**src/rtl/lfsr_stream_ctrl.sv**
```systemverilog
// Job sequencer for one LFSR/comparator stochastic bit-stream generator:
// loads threshold and seed, runs the LFSR for len cycles, counts qualified ones.
module lfsr_stream_ctrl #(
  parameter int unsigned WL      = 8,
  parameter int unsigned LW      = 10,
  parameter int unsigned CMP_LAT = 1
) (
  input  logic          clk,
  input  logic          rst,
  input  logic          req_valid,
  output logic          req_ready,
  input  logic [WL-1:0] req_thresh,
  input  logic [WL-1:0] req_seed,
  input  logic [LW-1:0] req_len,
  input  logic          abort,
  output logic          thr_wen,
  output logic [WL-1:0] thr_d,
  output logic          lfsr_load,
  output logic [WL-1:0] lfsr_seed,
  output logic          lfsr_en,
  input  logic          cmp_bit,
  output logic          bit_valid,
  output logic          bit_out,
  output logic          res_valid,
  output logic [LW-1:0] res_count,
  input  logic          res_ready,
  output logic          busy
);

  localparam int unsigned PW = (CMP_LAT > 0) ? CMP_LAT : 1;

  typedef enum logic [2:0] {S_IDLE, S_LOAD, S_RUN, S_DRAIN, S_DONE} state_e;

  state_e        state_q, state_d;
  logic [WL-1:0] thresh_q, thresh_d;
  logic [WL-1:0] seed_q, seed_d;
  logic [LW-1:0] len_q, len_d;
  logic [LW-1:0] remain_q, remain_d;
  logic [LW-1:0] count_q, count_d;
  logic [PW-1:0] vpipe_q, vpipe_d;
  logic          thr_wen_q, thr_wen_d;
  logic          lfsr_load_q, lfsr_load_d;
  logic          lfsr_en_q, lfsr_en_d;
  logic          res_valid_q, res_valid_d;
  logic [LW-1:0] res_count_q, res_count_d;
  logic          busy_q, busy_d;
  logic          flush;
  logic [PW-1:0] pipe_rest;

  // Valid pipe tracks which cmp_bit cycles belong to enabled LFSR steps.
  assign bit_valid = (CMP_LAT == 0) ? lfsr_en_q : vpipe_q[PW-1];
  assign bit_out   = bit_valid & cmp_bit;
  assign req_ready = (state_q == S_IDLE);

  assign thr_wen   = thr_wen_q;
  assign thr_d     = thresh_q;
  assign lfsr_load = lfsr_load_q;
  assign lfsr_seed = seed_q;
  assign lfsr_en   = lfsr_en_q;
  assign res_valid = res_valid_q;
  assign res_count = res_count_q;
  assign busy      = busy_q;

  always_comb begin
    state_d   = state_q;
    thresh_d  = thresh_q;
    seed_d    = seed_q;
    len_d     = len_q;
    remain_d  = remain_q;
    count_d   = count_q;
    flush     = 1'b0;
    pipe_rest = vpipe_q << 1;

    if (bit_valid && cmp_bit && (count_q != {LW{1'b1}})) begin
      count_d = count_q + LW'(1);
    end

    case (state_q)
      S_IDLE: begin
        if (req_valid) begin
          thresh_d = req_thresh;
          seed_d   = (req_seed == '0) ? WL'(1) : req_seed;
          len_d    = req_len;
          state_d  = S_LOAD;
        end
      end
      S_LOAD: begin
        if (abort) begin
          flush   = 1'b1;
          state_d = S_IDLE;
        end else if (len_q != '0) begin
          remain_d = len_q;
          state_d  = S_RUN;
        end else begin
          state_d = S_DONE;
        end
      end
      S_RUN: begin
        if (abort) begin
          flush   = 1'b1;
          state_d = S_IDLE;
        end else if (remain_q == LW'(1)) begin
          state_d = (CMP_LAT == 0) ? S_DONE : S_DRAIN;
        end else begin
          remain_d = remain_q - LW'(1);
        end
      end
      S_DRAIN: begin
        if (abort) begin
          flush   = 1'b1;
          state_d = S_IDLE;
        end else if (pipe_rest == '0) begin
          state_d = S_DONE;
        end
      end
      S_DONE: begin
        if (res_ready) begin
          count_d = '0;
          state_d = S_IDLE;
        end
      end
      default: state_d = S_IDLE;
    endcase

    if (flush) begin
      count_d = '0;
    end
    vpipe_d = flush ? '0 : ((vpipe_q << 1) | PW'(lfsr_en_q));

    // Strobes are registered decodes of the next state.
    thr_wen_d   = (state_d == S_LOAD);
    lfsr_load_d = (state_d == S_LOAD);
    lfsr_en_d   = (state_d == S_RUN);
    res_valid_d = (state_d == S_DONE);
    res_count_d = (state_d == S_DONE) ? count_d : '0;
    busy_d      = (state_d != S_IDLE);
  end

  always_ff @(posedge clk) begin
    if (rst) begin
      state_q     <= S_IDLE;
      thresh_q    <= '0;
      seed_q      <= '0;
      len_q       <= '0;
      remain_q    <= '0;
      count_q     <= '0;
      vpipe_q     <= '0;
      thr_wen_q   <= 1'b0;
      lfsr_load_q <= 1'b0;
      lfsr_en_q   <= 1'b0;
      res_valid_q <= 1'b0;
      res_count_q <= '0;
      busy_q      <= 1'b0;
    end else begin
      state_q     <= state_d;
      thresh_q    <= thresh_d;
      seed_q      <= seed_d;
      len_q       <= len_d;
      remain_q    <= remain_d;
      count_q     <= count_d;
      vpipe_q     <= vpipe_d;
      thr_wen_q   <= thr_wen_d;
      lfsr_load_q <= lfsr_load_d;
      lfsr_en_q   <= lfsr_en_d;
      res_valid_q <= res_valid_d;
      res_count_q <= res_count_d;
      busy_q      <= busy_d;
    end
  end

endmodule

```
**config.mk**
```make
export PLATFORM = asap7
export DESIGN_NAME = lfsr_stream_ctrl
export DESIGN_NICKNAME = d
export VERILOG_FILES = /design/src/rtl/lfsr_stream_ctrl.sv
export SDC_FILE = /design/constraint.sdc
export NUM_CORES = 1
export LEC_CHECK = 0
export BUFFER_PORTS_ARGS = -buffer_cell BUFx2_ASAP7_75t_R
export CORE_ASPECT_RATIO = 1.75
export CORE_MARGIN = 1.5
export CORE_UTILIZATION = 38
export CORNER = WC
export CTS_CLUSTER_DIAMETER = 5
export DETAILED_ROUTE_END_ITERATION = 6
export HOLD_SLACK_MARGIN = 6.0
export SLEW_MARGIN = 20
export SYNTH_ARGS = -nofsm -noshare
export SYNTH_HDL_FRONTEND = slang
export SYNTH_SLANG_ARGS = --single-unit
```
**constraint.sdc**
```tcl
# times in ps, capacitances in fF
create_clock -name clk -period 560 [get_ports clk]
set_input_delay 0 -clock clk [delete_from_list [all_inputs] [get_ports clk]]
set_output_delay 0 -clock clk [all_outputs]
set_load 10 [all_outputs]
```
# Word level (Yosys, flattened, before mapping)
# Cells that the tools add are included.
# word_totals
register_bits	64
latchBits	0
ram_bits	0
rom_bits	0
in_bits	32
output_inout_bits	34
word_cells	61
n_memories	0
# classes
n_addsub	2
n_mul	0
div	0
order_cmp	0
eq_ne	13
shifts	0
mux	20
bitwise_logic	2
n_reduce_logical	12
# op_table
cell	count
two-way mux 10 bit	8
two-way mux 3 bit	7
case mux 10 bit (2 select lines)	1
case mux 3 bit (5 select lines)	1
adder 10 x 1 -> 10 bit, second input constant	1
== test 10 x 1 -> 1 bit, second input constant	1
!= test 10 bit, second input constant	1
nonzero test 10 bit	1
subtractor 10 x 1 -> 10 bit, second input constant	1
== test 3 x 2 -> 1 bit, second input constant	3
logical NOT 8 bit	1
two-way mux 8 bit	1
!= test 2 bit, second input constant	4
== test 3 x 1 -> 1 bit, second input constant	2
== test 3 bit, second input constant	2
AND reduction 5 bit	1
OR reduction 2 bit	2
logical NOT 3 bit	1
nonzero test 3 bit	1
OR reduction 3 bit	1
logical AND 1 bit	2
two-way mux 1 bit	2
AND reduction 2 bit	1
nonzero test 2 bit	1
other kinds (2)	2

# Logic depth before layout (Yosys ltp)
# Gate-level depths: netlist of the first run.
# depth
ltp_word	7
depth_mapped	8
depth_no_buf	5

# Worst setup path before layout of the first run
# No wires, ideal clock.
# synth_timing
kind	reg2reg
start	register state_q[2]
end	register remain_q[7]
setup_time_ps	27.3
t_arrival_ps	426.2
required_time_ps	532.7
path_slack_ps	106.5
path_stages_with_launch	8
path_buffers	2
synth_period_minus_slack_ps	453.5
cell_sequence	DFFHQNx1 > INVx2 > OR5x1 > OA211x2 > BUFx12f > NOR3x1 > AO32x1 > BUFx3
# synth_between
elab_chain_len	3
elab_cells_between_ends	9
cone_classes	eq/ne: 6; mux: 1; reduce/logical: 2
# synth_lines
item	line_no	rtl
start: declaration	34	state_e state_q, state_d;
start signal: assignment	155	state_q <= state_d;
== test 3 x 2 -> 1 bit or == test 3 x 1 -> 1 bit (tied branches)	78	case (state_q)
!= test 2 bit (no line) or nonzero test 2 bit (tied branches)	n/a	
AND reduction 5 bit (no line)	n/a	
end signal: assignment	159	remain_q <= remain_d;
end: declaration	38	logic [LW-1:0] remain_q, remain_d;
# Parallel ways exist; a longest one is shown, timed or not.
# A chain may end at the register's enable or synchronous reset.

# Final worst setup path of the first run
# layout_timing
start	register state_q[1]
end	register remain_q[8]
# The elaborated chain is that of the path after synthesis.

==> results of run 1 <==
[power groups by stage]
stage	registers (uW)	logic [uW]	clock network [uW]
after CTS	118	61.3	71.5
after global routing	118	64.0	75.0
after floorplan	121	54.2	0
after detailed placement	122	56.9	0
after global placement	122	56.8	0
final	118	61.2	70.4
[layout by cell type, fill, tap and decap left out, types with 3 or more instances in the layout]
master    count
OA21x2        3
INVx1        44
OR3x1        12
NAND2x1      16
NOR2x1        9
AOI221x1      3
AO21x1        5
AND2x2       20
OA211x2      34
AND3x1       13
BUFx2       118
OR5x1         3
OR2x2        21
OR4x1         6
OAI21x1       4
BUFx4         9
DFFHQNx1     63
AND4x1        4
AO32x1        5
AOI21x1       5
XOR2x2        5
[worst max-delay path, stage by stage (launching register included)]
cell	delay, ps
DFFHQNx1	110
INVx1	41
OR5x1	73
OA211x2	99
OR4x1	74
OAI22x1	21
BUFx2	31
[final cells by class]
cell class,instances,share of cell area
Inverter,45,0.03726
Clock buffer,14,0.02822
Tap cell,104,0.05699
Timing Repair Buffer,116,0.1589
Multi-Input combinational cell,185,0.3734
Sequential cell,63,0.3452
[through the flow]
stage	hold slack, ps	instances	total power [uW]
finish	11.34	527	249.3
global route	6.068	527	257.1
CTS	8.226	524	250.6
detailed placement	40.35	464	178.5
global placement	40.19	464	178.4
floorplan	2.857	344	175.1
[registers in the layout, indices dropped and copies added (netlist names), 3 cells and up]
signal / count
len_q: 10
thr_d: 8
lfsr_seed: 8
res_count: 10
remain_q: 10
count_q: 10
state_q: 3
[cells by family after synthesis]
| logic type | Yosys count | synth area share |
|---|---|---|
| and+or+nand+nor | 114 | 0.2439 |
| buffers and inverters | 96 | 0.1400 |
| AOI/OAI and AO/OA | 64 | 0.1777 |
| DFF | 63 | 0.4131 |
| xor gates and xnor gates | 7 | 0.02525 |
[worst paths after layout]
kind,startpoint,end,slack (ps),cells past startpoint
worst max-delay path,state_q[1],remain_q[8],88,6
worst min-delay path,req_len[4],len_q[4],11,4
worst max register to register,state_q[1],remain_q[8],88,6
worst min register to register,lfsr_en,bit_valid,91,2
[metal layers]
layer  vias up  routed length, um
M1        1273                  -
M2        1624                297
M3         136                460
M4          39                 68
M5           0                 33
M6           0                  0
M7           -                  0
==> flow_summary.yaml, run 1 <==
outcome:
  status: "complete, no violations"
logic_synthesis:
  netlist_area_um2: 44.47
  synth-async-reset-ratio: 0
  synth.largest_area_cell: "DFFHQNx1"
  yosysWarnings: 1
  synthCells: 344
  synth_commonest_cells: "DFFHQNx1 (63), INVx1 (44), BUFx2 (43)"
  synth_fp_nets: 376
  synth.distinct_cells: 37
  synth.top_cell.area_share: 0.4131
  ys_seq_elements: 63
  synthTopCellsByArea: "DFFHQNx1 (41%), OA211x2 (8.9%), BUFx2 (7.0%)"
  synth-main-ff-cell: "DFFHQNx1"
  ys_seq_area_frac: 0.4131
  synth_most_common_cell: "DFFHQNx1"
  synth.avg_cell_area_um2: 0.1293
setup_path:
  path_max_fanout: 15
  cp-start-kind: "register"
  path_class: "register to register"
  worst-endpoint-arrival_ps: 542
  cp.required_ps: 630
  end_kind: "register"
clock_network:
  clkSinkCount: 63
  cts_tree: "built"
  cts_resized: 0
  cts-hold-fix-buffers: 46
  cts_buffer_depth: 2
  insertion_delay_ps: 88
  clk_pin_slew_ps: 30
  numCtsBuffers: 9
  htree_levels: 3
  cts-root-buf: "BUFx4"
  postCtsSetupBuffers: 0
place:
  hpwl_um: 611.1
  place_area_um2: 48.14
  dp_slack_ps: 99.30
  finalWeightedCongestion: 0.5023
  port_buffers: 65
floorplanning:
  start_util: 0.3884
  fp.dieArea_um2: 193.5
  fp.dieW_um: 11.18
  io_pins: 66
  core_area_um2: 114.5
  die_h_um: 17.31
  num_rows: 52
final_layout:
  multi_input_area_um2: 19.87
  synthToLayoutAreaGrowth_pct: 19.67
  final_util: 0.4649
  antenna_cells: 0
  drive_above_1_share: 0.5343
  regArea_um2: 18.37
  final.fill_count: 613
  final_cell_area_um2: 53.22
  final_nets: 452
sta:
  drv_slew: 0
  slew_headroom: 0.2948
  setup-violations-final: 0
  worst_slack_ps: 87.87
  worst_slew_pin_slew_ps: 225.7
  setup-tns-final_ps: 0
  period_needed_ps: 472.1
  fmax_mhz: 2118
  finalHoldViolations: 0
  rsz0062_at_grt: "no"
  timing.final.crit_share: 0.8431
  fin_skew_ps: 4.846
route:
  first_pass_iters: 4
  post-route-drc-count: 0
  viasPerCell: 5.829
  drt_iter0_drc: 48
  wl_per_cell_um: 1.632
  ant_nets: 0
  vias: 3072
  wl_um: 860
global_route:
  grt_use_m3: 0.1204
  grt_overflow: 0
  grt_pass1_wl_mm: 1.394
  use_m2: 0.1045
  top_usage_layer: "M3"
  gr-usage-m4: 0.02439
  grt.total_usage: 0.05620
  grt_pass1_vias: 3125
  grt_max_degree: 38
power:
  power_density_mw_per_mm2: 4685
  power.share.clock: 0.282
  switching_power_uw: 73.15
  p_leak_uw: 0.6528
  p_seq_frac: 0.472
  irDropWorstVdd_mv: 1.122
  p_int_uw: 175.5
  power_frac_comb: 0.246
  swShare: 0.2934
min_path:
  hold_path.class: "input pin to register"
job:
  cap_violations: 0
Power figures use the tool's default switching activity.
==> inputs of run 2 (changes only) <==
clock period = 410 ps   (was 560 ps; I/O delays follow)
==> run 2 against run 1 <==
  * Sequential power rose by 34%
  * Flip-flop and latch count did not move
  * Critical endpoint is now res_count[7]
  * Critical path depth fell by 1
  * Sequential share of layout area fell by 2.9 points
  * Fmax rose by 16%
  * Die area did not move
  * Core utilization rose by 4.3 points
  * Combinational power rose by 58%
  * Global-route usage barely moved
  * Worst hold slack got worse by 0.34 ps
==> flow_summary.yaml, run 2 (synthesis results as in run 1) <==
global_route:
  grt.total_usage: 0.05622
  grt_use_m3: 0.1267
  grt_max_degree: 29
  gr-usage-m4: 0.02480
  use_m2: 0.09689
  grt_pass1_vias: 3203
  grt_overflow: 0
  top_usage_layer: "M3"
  grt_pass1_wl_mm: 1.395
final_layout:
  layout_common_cells: "BUFx2 (163), DFFHQNx1 (63), INVx1 (44), OA211x2 (35)"
  synthToLayoutAreaGrowth_pct: 30.62
  final_nets: 505
  antenna_cells: 0
  layout_commonest_cell: "BUFx2"
  layoutNonFillerInstCount: 582
  drive_above_1_share: 0.5879
  final_util: 0.5074
setup_path:
  end_kind: "register"
  path_class: "register to register"
  worst-endpoint-arrival_ps: 476
  cp-start-kind: "register"
  cp.required_ps: 480
  max_stage_delay_ps: 85
  path_max_fanout: 6
  rr_startpoint: "count_q[2]"
  rrSetupSlack_ps: 4
  rr_endpoint: "res_count[7]"
  path_cells: "OR3x1, OR4x1, OR5x1, XOR2x2, AND3x1"
  r2r_cells: 5
  crit_slowest_cell: "DFFHQNx1"
min_path:
  hp-start: "req_thresh[5]"
  min_to: "thr_d[5]"
  min_path_cells: 4
  hold_path.class: "input pin to register"
route:
  wl_per_cell_um: 1.565
  ant_nets: 0
  viasPerCell: 5.691
  wl_um: 911
  vias: 3312
  first_pass_iters: 4
  post-route-drc-count: 0
  drt_iter0_drc: 44
power:
  power_density_mw_per_mm2: 6587
  switching_power_uw: 109.4
  power.share.clock: 0.334
  irDropWorstVdd_mv: 1.763
  power_frac_comb: 0.253
  p_int_uw: 272.5
  p_leak_uw: 0.7437
  p_seq_frac: 0.413
  swShare: 0.2859
outcome:
  status: "complete, no violations"
sta:
  worst_slew_pin_slew_ps: 160.4
  worst_slack_ps: 4.347
  fin_skew_ps: 5.911
  drv_slew: 0
  setup-violations-final: 0
  fmax_mhz: 2465
  period_needed_ps: 405.7
  finalHoldViolations: 0
  timing.final.crit_share: 0.9894
  setup-tns-final_ps: 0
  slew_headroom: 0.4988
  rsz0062_at_grt: "yes"
floorplanning:
  die_h_um: 17.31
  fp.dieW_um: 11.18
  num_rows: 52
  io_pins: 66
  fp.dieArea_um2: 193.5
  core_area_um2: 114.5
  start_util: 0.3884
clock_network:
  clkSinkCount: 63
  insertion_delay_ps: 90
  clk_pin_slew_ps: 32
  numCtsBuffers: 9
  cts_tree: "built"
  cts_buffer_depth: 2
  cts-root-buf: "BUFx4"
  htree_levels: 3
place:
  finalWeightedCongestion: 0.5105
  dp_slack_ps: -1.261
  dp_cells: 503
  hpwl_um: 656.8
  port_buffers: 65
job:
  cap_violations: 0
-- run 2: power groups by stage --
| stage | registers, uW | clock network [uW] | logic [uW] |
|---|---|---|---|
| finish | 158 | 128 | 96.6 |
| global placement | 164 | 0 | 87.9 |
| CTS | 158 | 130 | 94.2 |
| global route | 158 | 134 | 100 |
| detailed placement | 164 | 0 | 88.1 |
| floorplan | 165 | 0 | 73.8 |
-- run 2: critical path, delay by kind of cell, from the launching register on --
kind	cells	cell delay, ps
xor gates and xnor gates	1	53
and+or+nand+nor	4	247
DFF	1	85
-- run 2: final cells by class --
cell class              count  area (um2)
clock buffers              14       1.997
clock inverters             2      0.1750
fillers                   598       56.40
inverters                  45       1.997
multi-input cells         186       20.02
flip-flops and latches     63       18.37
well taps                 104       3.033
repair buffers            168       12.50
-- run 2: how the worst max path moves through the flow --
| stage | startpoint | cells past startpoint | to |
|---|---|---|---|
| floorplan | state_q[2] | 7 | remain_q[7] |
| CTS | count_q[1] | 5 | res_count[7] |
| finish | count_q[2] | 5 | res_count[7] |
| global route | count_q[2] | 5 | res_count[7] |
| detailed placement | count_q[2] | 5 | res_count[7] |
| global placement | count_q[1] | 5 | res_count[7] |
-- run 2: metrics by stage --
| step | hold WS, ps | total power, uW | area, um2 |
|---|---|---|---|
| 2_1_floorplan | 2.857 | 239.0 | 44.48 |
| 3_3_place_gp | 39.75 | 251.5 | 51.23 |
| 3_5_place_dp | 40.94 | 251.8 | 51.23 |
| 4_1_cts | 6.121 | 382.1 | 56.83 |
| 5_1_grt | 6.358 | 393.0 | 58.09 |
| 6_report | 11.00 | 382.6 | 58.09 |
-- run 2: what timing repair did --
item,in CTS,in global routing
setup buffers,2,2
pin swaps,2,1
endpoints found under the hold margin,36,13
hold buffers,45,13
gates resized for setup,0,2
cloned,0,1
setup endpoints to repair,1,8
-- run 2: routing by layer --
metal | up-vias | wire length (um)
M1 | 1384 | -
M2 | 1747 | 316
M3 | 141 | 488
M4 | 40 | 72
M5 | 0 | 33
M6 | 0 | 0
M7 | - | 0
==> inputs of run 3 (changes only) <==
RECOVER_POWER = 50   (was not set)
SLEW_MARGIN = not set   (was 20)
==> run 3 against run 2 <==
  * Critical path depth is the same
  * Worst hold slack is essentially flat
  * Global-route usage is the same
  * Power shrank 0.15%
  * Count of clock-buffer cells in the layout is the same
  * Fmax is the same
  * Largest power group unchanged
==> flow_summary.yaml, run 3 (synthesis results as in run 1) <==
floorplanning:
  io_pins: 66
  fp.dieW_um: 11.18
  core_area_um2: 114.5
  num_rows: 52
  start_util: 0.3884
  fp.dieArea_um2: 193.5
  die_h_um: 17.31
clock_network:
  cts_tree: "built"
  cts-root-buf: "BUFx4"
  numCtsBuffers: 9
  clk_pin_slew_ps: 32
  cts_buffer_depth: 2
  htree_levels: 3
  clkSinkCount: 63
  insertion_delay_ps: 90
setup_path:
  r2r_cells: 5
  path_max_fanout: 6
  cp.required_ps: 480
  worst-endpoint-arrival_ps: 476
  rr_startpoint: "count_q[2]"
  path_class: "register to register"
  cp-start-kind: "register"
  crit_path_start: "count_q[2]"
  end_kind: "register"
route:
  wl_m2_um: 316
  wl_per_cell_um: 1.565
  vias: 3312
  post-route-drc-count: 0
  ant_nets: 0
  wl_um: 911
  first_pass_iters: 4
  dr_wl_m4_um: 72
  wl_m3_um: 488
  viasPerCell: 5.691
  drt_iter0_drc: 44
outcome:
  status: "complete, no violations"
final_layout:
  final_nets: 505
  antenna_cells: 0
  final.fill_count: 600
  drive_above_1_share: 0.5879
  synthToLayoutAreaGrowth_pct: 30.33
  multi_input_area_um2: 20.02
  final_util: 0.5062
  layout_common_cells: "BUFx2 (164), DFFHQNx1 (63), INVx1 (44), OA211x2 (35)"
  layout_commonest_cell: "BUFx2"
  regArea_um2: 18.37
power:
  p_leak_uw: 0.7401
  irDropWorstVdd_mv: 1.762
  power_density_mw_per_mm2: 6592
sta:
  fin_skew_ps: 5.911
  finalHoldViolations: 0
  setup-violations-final: 0
  whs_ps: 11.00
  period_needed_ps: 405.7
  rsz0062_at_grt: "yes"
  slew_headroom: 0.4988
  worst_slew_pin_slew_ps: 160.4
  fmax_mhz: 2465
  drv_slew: 0
  timing.final.crit_share: 0.9894
global_route:
  grt_use_m3: 0.1267
  grt.total_usage: 0.05622
  grt_pass1_wl_mm: 1.395
  grt_pass1_vias: 3203
  grt_overflow: 0
  use_m2: 0.09689
  grt_max_degree: 29
  gr-usage-m4: 0.02480
  top_usage_layer: "M3"
job:
  cap_violations: 0
min_path:
  hp-start: "req_thresh[5]"
  hold_path.class: "input pin to register"
  min_path_cells: 4
place:
  hpwl_um: 656.8
  port_buffers: 65
  finalWeightedCongestion: 0.5105
## run 3: cell count changes in the layout (fill, tap and decap cells not counted)
cell | previous run | this run
BUFx2 | 163 | 164
BUFx6f | 3 | 1
BUFx3 | 2 | 3
## run 3: repair_timing
action,CTS,global route
endpoints found under the hold margin,36,13
setup buffers,2,2
resized for setup,0,2
hold buffers,45,13
endpoints found under the setup margin,1,8
pin swaps,2,1
cloned,0,1
## run 3: area by class of cell
type | count | share of cell area
well taps | 104 | 0.05233
clock inverters | 2 | 0.003019
repair buffers | 168 | 0.2133
clock buffers | 14 | 0.03447
multi-input cells | 186 | 0.3454
inverters | 45 | 0.03447
flip-flops and latches | 63 | 0.3170
## run 3: power breakdown
part	leakage (uW)	switching, uW	internal, uW
sequential	0.168	3.53	155
combinational	0.533	52.8	42.7
clock	0.0398	53.0	74.8
total	0.740	109	272
## run 3: critical path, stage by stage (launching register included)
cell,delay [ps]
DFFHQNx1,85
OR3x1,54
OR4x1,82
OR5x1,75
XOR2x2,53
AND3x1,36
## run 3: layer usage
layer,share of wire,vias up
M1,-,1384
M2,0.35,1747
M3,0.54,141
M4,0.079,40
M5,0.036,0
M6,0,0
M7,0,-
## run 3: worst paths after layout
kind / end / slack, ps
worst max-delay path: res_count[7] / 4
worst min-delay path: thr_d[5] / 11
worst max register to register: res_count[7] / 4
worst min register to register: bit_valid / 88
## run 3: metrics by stage
stage	instance area, um2	instances	worst slack [ps]	total power [uW]	setup TNS [ps]
3_5_place_dp	51.23	503	-1.261	251.8	-1.261
5_1_grt	57.96	582	-4.824	392.4	-10.72
6_report	57.96	582	4.347	382.0	0
2_1_floorplan	44.48	344	-33.63	239.0	-284.9
3_3_place_gp	51.23	503	3.873	251.5	0
4_1_cts	56.83	566	2.073	382.1	0
